--- src/rtl/ghr_spec_ctrl_pkg.sv ---
// Shared branch-predictor types for the speculative global-history controller.
// Holds the direction type and the recovery FSM state encoding.
package ghr_spec_ctrl_pkg;

    typedef logic dir_t;

    localparam dir_t DIR_NOT_TAKEN = 1'b0;
    localparam dir_t DIR_TAKEN     = 1'b1;

    typedef enum logic {
        RUN     = 1'b0,
        RECOVER = 1'b1
    } state_e;

endpackage

--- src/rtl/ghr_dir_fifo.sv ---
// Circular FIFO of in-flight predicted branch directions (1 bit per entry).
// Clear has priority over push/pop; pointers wrap modulo DEPTH.
module ghr_dir_fifo
    import ghr_spec_ctrl_pkg::*;
#(
    parameter int DEPTH = 8
) (
    input  logic                     clk,
    input  logic                     rst_n,
    input  logic                     clear_i,
    input  logic                     push_i,
    input  dir_t                     din_i,
    input  logic                     pop_i,
    output dir_t                     head_o,
    output logic [$clog2(DEPTH):0]   count_o,
    output logic                     empty_o,
    output logic                     full_o
);

    localparam int PW = $clog2(DEPTH);
    localparam int CW = PW + 1;
    localparam logic [CW-1:0] DEPTH_C = CW'(DEPTH);

    dir_t          mem_q [DEPTH];
    logic [PW-1:0] head_q, head_d;
    logic [PW-1:0] tail_q, tail_d;
    logic [CW-1:0] count_q, count_d;
    logic          do_push;
    logic          do_pop;

    assign empty_o = (count_q == '0);
    assign full_o  = (count_q == DEPTH_C);
    assign head_o  = mem_q[head_q];
    assign count_o = count_q;

    assign do_push = push_i & ~full_o;
    assign do_pop  = pop_i & ~empty_o;

    // Next pointers and occupancy; a clear collapses head onto tail.
    always_comb begin
        head_d  = head_q;
        tail_d  = tail_q;
        count_d = count_q;
        if (clear_i) begin
            head_d  = tail_q;
            count_d = '0;
        end else begin
            if (do_push) tail_d = tail_q + PW'(1);
            if (do_pop)  head_d = head_q + PW'(1);
            unique case ({do_push, do_pop})
                2'b10:   count_d = count_q + CW'(1);
                2'b01:   count_d = count_q - CW'(1);
                default: count_d = count_q;
            endcase
        end
    end

    // Pointer and occupancy registers.
    always_ff @(posedge clk or negedge rst_n) begin
        if (!rst_n) begin
            head_q  <= '0;
            tail_q  <= '0;
            count_q <= '0;
        end else begin
            head_q  <= head_d;
            tail_q  <= tail_d;
            count_q <= count_d;
        end
    end

    // Direction storage, written at the tail on an accepted push.
    always_ff @(posedge clk or negedge rst_n) begin
        if (!rst_n) begin
            for (int i = 0; i < DEPTH; i++) mem_q[i] <= DIR_NOT_TAKEN;
        end else if (!clear_i && do_push) begin
            mem_q[tail_q] <= din_i;
        end
    end

endmodule

--- src/rtl/ghr_spec_ctrl.sv ---
// Speculative / architectural global-history controller with mispredict recovery.
// Optional resolve/mispredict counters when GHR_SPEC_CTRL_STATS_EN is defined.
module ghr_spec_ctrl
    import ghr_spec_ctrl_pkg::*;
#(
    parameter int HISTORY_SIZE = 64,
    parameter int DEPTH        = 8
) (
    input  logic                     clk,
    input  logic                     rst_n,
    input  logic                     pred_valid,
    input  logic                     pred_taken,
    output logic                     pred_ready,
    output logic [HISTORY_SIZE-1:0]  spec_history,
    input  logic                     ex_valid,
    input  logic                     ex_taken,
    output logic                     ex_mispredict,
    input  logic                     flush,
    output logic [HISTORY_SIZE-1:0]  arch_history,
    output logic [$clog2(DEPTH):0]   inflight,
    output logic                     underflow_err
`ifdef GHR_SPEC_CTRL_STATS_EN
    ,
    output logic [31:0]              stat_resolved,
    output logic [31:0]              stat_mispredict
`endif
);

    state_e                  state_q, state_d;
    logic [HISTORY_SIZE-1:0] spec_q, spec_d;
    logic [HISTORY_SIZE-1:0] arch_q, arch_d;
    logic                    uf_q;

    dir_t                    fifo_head;
    logic                    fifo_empty;
    logic                    fifo_full;
    logic                    push_acc;
    logic                    resolve;
    logic                    mispredict;
    logic                    recover_ev;

    assign push_acc      = pred_valid & pred_ready;
    assign resolve       = ex_valid & ~fifo_empty;
    assign mispredict    = resolve & (fifo_head != dir_t'(ex_taken));
    assign recover_ev    = mispredict | flush;
    assign ex_mispredict = mispredict;

    ghr_dir_fifo #(
        .DEPTH (DEPTH)
    ) u_fifo (
        .clk     (clk),
        .rst_n   (rst_n),
        .clear_i (recover_ev),
        .push_i  (push_acc & ~recover_ev),
        .din_i   (dir_t'(pred_taken)),
        .pop_i   (resolve & ~recover_ev),
        .head_o  (fifo_head),
        .count_o (inflight),
        .empty_o (fifo_empty),
        .full_o  (fifo_full)
    );

    // FSM state register.
    always_ff @(posedge clk or negedge rst_n) begin
        if (!rst_n) state_q <= RUN;
        else        state_q <= state_d;
    end

    // FSM next state: any recovery event holds off fetch for one cycle.
    always_comb begin
        state_d = RUN;
        if (recover_ev) state_d = RECOVER;
    end

    // FSM outputs: full is taken from the registered count only.
    always_comb begin
        pred_ready = 1'b0;
        unique case (state_q)
            RUN:     pred_ready = ~fifo_full;
            RECOVER: pred_ready = 1'b0;
            default: pred_ready = 1'b0;
        endcase
    end

    // History next state; recovery reloads spec from the updated arch value.
    always_comb begin
        arch_d = arch_q;
        spec_d = spec_q;
        if (resolve) arch_d = {arch_q[HISTORY_SIZE-2:0], ex_taken};
        if (recover_ev) begin
            spec_d = arch_d;
        end else if (push_acc) begin
            spec_d = {spec_q[HISTORY_SIZE-2:0], pred_taken};
        end
    end

    // History registers and sticky underflow flag.
    always_ff @(posedge clk or negedge rst_n) begin
        if (!rst_n) begin
            spec_q <= '0;
            arch_q <= '0;
            uf_q   <= 1'b0;
        end else begin
            spec_q <= spec_d;
            arch_q <= arch_d;
            if (ex_valid && fifo_empty) uf_q <= 1'b1;
        end
    end

    assign spec_history  = spec_q;
    assign arch_history  = arch_q;
    assign underflow_err = uf_q;

`ifdef GHR_SPEC_CTRL_STATS_EN
    logic [31:0] stat_res_q;
    logic [31:0] stat_mis_q;

    // Saturating resolve and mispredict counters.
    always_ff @(posedge clk or negedge rst_n) begin
        if (!rst_n) begin
            stat_res_q <= '0;
            stat_mis_q <= '0;
        end else begin
            if (resolve && stat_res_q != '1)    stat_res_q <= stat_res_q + 32'd1;
            if (mispredict && stat_mis_q != '1) stat_mis_q <= stat_mis_q + 32'd1;
        end
    end

    assign stat_resolved   = stat_res_q;
    assign stat_mispredict = stat_mis_q;
`endif

endmodule
--- config.mk ---
export PLATFORM = ihp-sg13g2
export DESIGN_NAME = ghr_spec_ctrl
export DESIGN_NICKNAME = d
export VERILOG_FILES = /design/src/rtl/ghr_spec_ctrl_pkg.sv /design/src/rtl/ghr_dir_fifo.sv /design/src/rtl/ghr_spec_ctrl.sv
export SDC_FILE = /design/constraint.sdc
export NUM_CORES = 1
export LEC_CHECK = 0
export ABC_CLOCK_PERIOD_IN_PS = 1800
export BUFFER_PORTS_ARGS = -buffer_cell sg13g2_buf_2
export CAP_MARGIN = 20
export CORE_ASPECT_RATIO = 0.7
export CORE_UTILIZATION = 34
export CTS_CLUSTER_DIAMETER = 40
export DETAILED_ROUTE_END_ITERATION = 16
export PLACE_DENSITY = 0.6
export SYNTH_ARGS = -nofsm -noshare
export SYNTH_HDL_FRONTEND = slang
export SYNTH_SLANG_ARGS = --single-unit
--- constraint.sdc ---
create_clock -name clk -period 1.8 [get_ports clk]
set_clock_uncertainty 0.15 [all_clocks]
set_input_delay 0.36 -clock clk [delete_from_list [all_inputs] [get_ports clk]]
set_output_delay 0.36 -clock clk [all_outputs]
set_load 0.02 [all_outputs]
==> impl_metrics.yaml, run 1 <==
floorplan:
  io_pins: 142
  die-area_mm2: 0.0502
  fp-row-count: 41
  initial_utilization: 0.347
  die_h_um: 193
  taps: 0
  core_area_mm2: 0.0349
  die_w_um: 260
global_routing:
  use_metal4: 0
  grtUsagemetal2: 0.161
  antenna_found_initial: 0
  grt_overflow: 0
  track_usage: 0.0656
  grt_max_degree: 17
  gr-max-usage-layer: "Metal2"
  use_metal3: 0.108
  grt_pass1_wl_mm: 37.9
  grt_pass1_vias: 4999
sta:
  fin_crit_ns: 1.87
  fin_crit_sh: 1.04
  maxSlewHeadroom: 0.886
  fmax_mhz: 534
  worst_hold_slack_ns: 0.0692
  setup_tns_ns: -0.0712
  rsz0062_at_grt: "yes"
  layout_setup_ws_ns: -0.0712
  drv_slew: 0
  hold_viol_final: 0
  drv_fanout: 1
  setup_violations: 1
  max_slew.worst_pin.slew_ns: 0.285
routing:
  ant_nets: 0
  avgRoutedWirePerCell_um: 34.5
  drcViolationCount: 0
  num_vias: 4466
  viasPerCell: 6.28
  wl_mm: 24.5
  drtIter0Drc: 187
  drtPass1Iterations: 4
logic_synthesis:
  syn_area_mm2: 0.0121
  yosys_warnings: 1
  synth_flop_cell: "dfrbpq_1"
  yosysSeqAreaShare: 0.599
  synthCells: 463
  ys_ff_latch: 148
  syn_nets: 470
  synth.avg_cell_area_um2: 26.1
  synth.distinct_cells: 31
place:
  hpwlAfterDp_mm: 18.7
  port_buffers: 141
  gp_congestion: 0.520
clock_network:
  clk_pin_slew_ns: 0.03
  ctsHtreeMaxLevel: 5
  cts_hold_buf: 0
  cts_sinks: 148
  cts_tree: "built"
  clock_tree.root_cell: "buf_8"
  clk_latency_ns: 0.37
  cts_buffer_depth: 3
  cts_buffers: 49
setup_path:
  required_ns: 1.29
  worstPathArrival_ns: 1.36
  cp-end-kind: "output port"
  path_class: "reg -> out"
  start_kind: "register"
  crit_fanout: 3
power:
  power.density_mw_per_mm2: 807
  p_sw_frac: 0.230
  peakVddDrop_v: 0.00743
  p_sw_mw: 2.86
  pwr-share-comb: 0.238
  p_clk_frac: 0.308
  leakagePower_nw: 1340
  p_int_mw: 9.56
  seqPwrFrac: 0.454
finish:
  syn2layout_area_growth_pct: 27.1
  diodes: 0
  drive_gt1_frac: 0.318
  layout.nets: 708
job:
  drv_cap: 0
outcome:
  failed_checks: "max-fanout violations, negative setup slack"
  status: "complete, but fails checks"
worst_hold_path:
  min_path_type: "in -> reg"
[final timing paths]
path / startpoint / endpoint / slack, ns / depth (start not counted)
max: u_fifo.head_q[0]$_DFFE_PN0P_ / ex_mispredict / -0.07 / 6
min: ex_valid / underflow_err$_DFFE_PN0P_ / 0.07 / 2
max reg2reg: u_fifo.head_q[0]$_DFFE_PN0P_ / u_fifo.count_o[2]$_DFFE_PN0P_ / 0.10 / 9
min reg2reg: underflow_err$_DFFE_PN0P_ / underflow_err$_DFFE_PN0P_ / 0.15 / 1
max in group asynchronous: rst_n / spec_history[63]$_DFFE_PN0P_ / 0.86 / 3
min in group asynchronous: rst_n / arch_history[21]$_DFF_PN0_ / 0.20 / 2
[cells in the final DEF (no fill, tap or decap), drive strengths merged, types with 6 or more instances in the layout]
master and count:
mux2 201, buf 268, dfrbpq 148, nand4 7, nand3 8, inv 19
a21oi 8, nor4 6, a21o 6
[critical path, stage by stage, from the launching register on]
cell,delay (ns)
dfrbpq_2,0.21
mux4_1,0.23
mux2_2,0.14
xor2_1,0.12
buf_2,0.11
and2_2,0.11
buf_8,0.08
[per-layer routing]
layer | routed length (um) | share of wire
Metal2 | 13500 | 0.55
Metal4 | 140 | 0.0057
Metal5 | 4 | 0.00016
Metal3 | 11000 | 0.45
[cell usage after synthesis (all sizes together) (3+ instances only)]
master / instances / area share
o21ai: 4 / 0.0030
inv: 7 / 0.0033
nor2: 4 / 0.0030
or4: 3 / 0.0036
xnor2: 5 / 0.0060
mux2: 201 / 0.30
dfrbpq: 148 / 0.60
nand2: 5 / 0.0030
nor4: 6 / 0.0054
a21oi: 8 / 0.0065
a21o: 6 / 0.0063
buf: 32 / 0.025
nand4: 7 / 0.0063
and2: 3 / 0.0023
nand3b: 4 / 0.0042
nand3: 8 / 0.0060
[registers in the layout (all words and copies together), names as in the netlist]
name and cells:
spec_history 64, u_fifo.mem_q 8, u_fifo.tail_q 3, u_fifo.count_o 4
state_q 1, arch_history 64, u_fifo.head_q 3, underflow_err 1
[cell type report]
class	count	area, um^2
clock buffer	49	1500
sequential	148	7250
multi-input combinational	276	4520
fill	1987	19500
clock inverter	12	65.3
inverter	7	39.9
timing repair buffer	219	1990
[power by group through the flow]
stage	sequential, mW	combinational, mW	clock, mW
4_1_cts	5.65	2.98	3.87
5_1_grt	5.71	3.17	4.02
3_3_place_gp	5.66	2.89	0
3_5_place_dp	5.68	2.92	0
6_report	5.64	2.95	3.82
2_1_floorplan	5.77	1.86	0
[timing repair]
item                                    CTS  global route
endpoints found under the setup margin    1             3
gates resized for setup                   4             2
setup buffers                             2             0
[cell families after synthesis]
logic type	Yosys count	share of synthesized area
flip-flops	148	0.599
AO/OA/AOI/OAI	21	0.0187
AND/OR/NAND/NOR	46	0.0386
multiplexers	203	0.308
buffers and inverters	39	0.0281
XOR/XNOR	6	0.00720
[metrics by stage]
stage / power, mW / cell area (um^2) / util / std cells / setup WS, ns
CTS: 12.5 / 15400 / 0.441 / 711 / -0.106
global placement: 8.55 / 13800 / 0.394 / 648 / 0.0966
finish: 12.4 / 15400 / 0.441 / 711 / -0.0712
floorplan: 7.64 / 12100 / - / 463 / 0.134
global route: 12.9 / 15400 / 0.441 / 711 / -0.152
detailed placement: 8.60 / 13800 / 0.394 / 648 / 0.0479
Power figures use the tool's default switching activity.
==> run 2: changes to the inputs <==
==> constraint.sdc (replaced) <==
create_clock -name clk -period 1.8 [get_ports clk]
set_clock_uncertainty 0.15 [all_clocks]
set_input_delay 0.36 -clock clk [delete_from_list [all_inputs] [get_ports clk]]
set_output_delay 0.36 -clock clk [all_outputs]
set_load 0.05 [all_outputs]
==> run 2 against run 1 <==
- the run still ends with max-fanout violations, negative setup slack unresolved
- critical path depth is the same
- non-clock buffer count grew 7
- via count grew 0.83%
- count of clock-buffer cells in the layout is the same
- final cell count grew 0.98%
- worst setup slack lost 0.021 ns
- core utilization grew 0.21 points
- wire length grew 0.89%
- flip-flop and latch count is the same
- register-to-register slack lost 0.04 ns
- largest cell class unchanged
- highest routed layer unchanged
==> impl_metrics.yaml, run 2 (synthesis gave the netlist of run 1 again) <==
clock_network:
  clk_pin_slew_ns: 0.03
  clk_latency_ns: 0.37
  cts_buffers: 49
  cts_hold_buf: 0
  cts_buffer_depth: 3
  cts_sinks: 148
  clock_tree.root_cell: "buf_8"
  cts_tree: "built"
  ctsHtreeMaxLevel: 5
power:
  p_int_mw: 9.59
  p_sw_frac: 0.259
  peakVddDrop_v: 0.00553
  power.density_mw_per_mm2: 838
  seqPwrFrac: 0.437
  leakagePower_nw: 1340
  p_clk_frac: 0.295
  total_power_mw: 12.9
  pwr-share-comb: 0.268
  p_sw_mw: 3.35
worst_hold_path:
  hold_start: "ex_valid"
  min_path_type: "in -> reg"
routing:
  avgRoutedWirePerCell_um: 34.5
  ant_nets: 0
  num_vias: 4503
  wl_mm: 24.8
  drtPass1Iterations: 4
  drtIter0Drc: 185
  routed-wl-metal4_um: 229
  viasPerCell: 6.27
  drcViolationCount: 0
  wl_metal3_mm: 11.0
  wirelength_metal2_mm: 13.5
setup_path:
  required_ns: 1.29
  worstPathArrival_ns: 1.38
  start_kind: "register"
  cp-end-kind: "output port"
  crit_fanout: 3
  path_class: "reg -> out"
  crit_slowest_cell: "mux4_1"
  max_stage_delay_ns: 0.24
  r2r_start: "u_fifo.head_q[0]$_DFFE_PN0P_"
  crit_start: "u_fifo.head_q[0]$_DFFE_PN0P_"
  worstPathCellList: "mux4_1 -> mux2_2 -> xor2_1 -> buf_2 -> and2_2 -> buf_8"
finish:
  layout_commonest_cell: "mux2_1"
  layout.cells.non_filler: 718
  diodes: 0
  final_cell_area_mm2: 0.0154
  ff_latch_area_mm2: 0.00725
  mostFrequentLayoutCells: "mux2_1, buf_2, dfrbpq_1"
  layout.nets: 715
  syn2layout_area_growth_pct: 27.7
  drive_gt1_frac: 0.319
  multi_input_area_mm2: 0.00453
  fill_cells: 1986
floorplan:
  initial_utilization: 0.347
  die_w_um: 260
  core_area_mm2: 0.0349
  taps: 0
  die_h_um: 193
  die-area_mm2: 0.0502
  io_pins: 142
  fp-row-count: 41
sta:
  setup_violations: 1
  layout_setup_ws_ns: -0.0918
  fin_crit_ns: 1.89
  hold_viol_final: 0
  fmax_mhz: 529
  drv_slew: 0
  fin_crit_sh: 1.05
  maxSlewHeadroom: 0.898
  setup_tns_ns: -0.0918
  max_slew.worst_pin.slew_ns: 0.256
  drv_fanout: 1
  rsz0062_at_grt: "yes"
global_routing:
  grtUsagemetal2: 0.159
  grt_overflow: 0
  grt_pass1_wl_mm: 37.5
  gr-max-usage-layer: "Metal2"
  use_metal4: 0.000621
  use_metal3: 0.107
  track_usage: 0.0650
  grt_max_degree: 17
  grt_pass1_vias: 5014
  antenna_found_initial: 0
place:
  hpwlAfterDp_mm: 18.6
  gp_congestion: 0.515
  dp.cells: 652
  pre_cts_slack_ns: 0.0341
  port_buffers: 141
  post_dp_cell_area_mm2: 0.0138
outcome:
  status: "complete, but fails checks"
  failed_checks: "max-fanout violations, negative setup slack"
job:
  drv_cap: 0
[run 2: cell count changes in the layout (fill, tap and decap cells not counted)]
cell / change
buf_1: +5
buf_4: +4
buf_2: -1
buf_8: -1
nor4_1: -1
nor4_2: +1
[run 2: layer usage]
metal   part of all wire  vias up
Metal1                 -     2317
Metal2              0.55     2134
Metal4            0.0092        4
Metal5           0.00061        -
Metal3              0.44       48
[run 2: final cells by class]
| class | count | area share |
|---|---|---|
| clock buffers | 49 | 0.0974 |
| inverters | 7 | 0.00258 |
| clock inverters | 12 | 0.00423 |
| multi-input cells | 276 | 0.293 |
| flip-flops and latches | 148 | 0.469 |
| repair buffers | 226 | 0.133 |
[run 2: worst max-delay path: cells and delay by family (launching register included)]
| kind | cells | cell delay, ns |
|---|---|---|
| muxes | 2 | 0.39 |
| and+or+nand+nor | 1 | 0.11 |
| xor gates and xnor gates | 1 | 0.11 |
| DFF | 1 | 0.21 |
| buffers and inverters | 2 | 0.20 |
[run 2: final timing paths]
path	end	slack, ns	cells past startpoint
worst max-delay path	ex_mispredict	-0.09	6
worst max register to register	spec_history[34]$_DFFE_PN0P_	0.06	9
worst min-delay path	underflow_err$_DFFE_PN0P_	0.07	2
max in group asynchronous	spec_history[59]$_DFFE_PN0P_	0.81	3
worst min register to register	underflow_err$_DFFE_PN0P_	0.13	1
min in group asynchronous	arch_history[23]$_DFF_PN0_	0.30	2
[run 2: repair_timing]
action                                 CTS  global route
pin swaps                                0             1
setup endpoints to repair                1            10
resized for setup                        6             3
setup buffers                            3             2
endpoints found under the hold margin    0             0
[run 2: power groups by stage]
stage          Combinational [mW]  Sequential [mW]  Clock (mW)
6_report                     3.47             5.65        3.82
5_1_grt                      3.68             5.72        4.02
4_1_cts                      3.50             5.66        3.86
3_5_place_dp                 3.42             5.69           0
3_3_place_gp                 3.39             5.67           0
2_1_floorplan                1.89             6.24           0
[run 2: through the flow]
step / util / hold WS, ns
after global routing: 0.443 / 0.0468
after detailed placement: 0.395 / 0.129
after floorplan: - / 0.147
final: 0.443 / 0.0700
after global placement: 0.395 / 0.124
after CTS: 0.442 / 0.0498
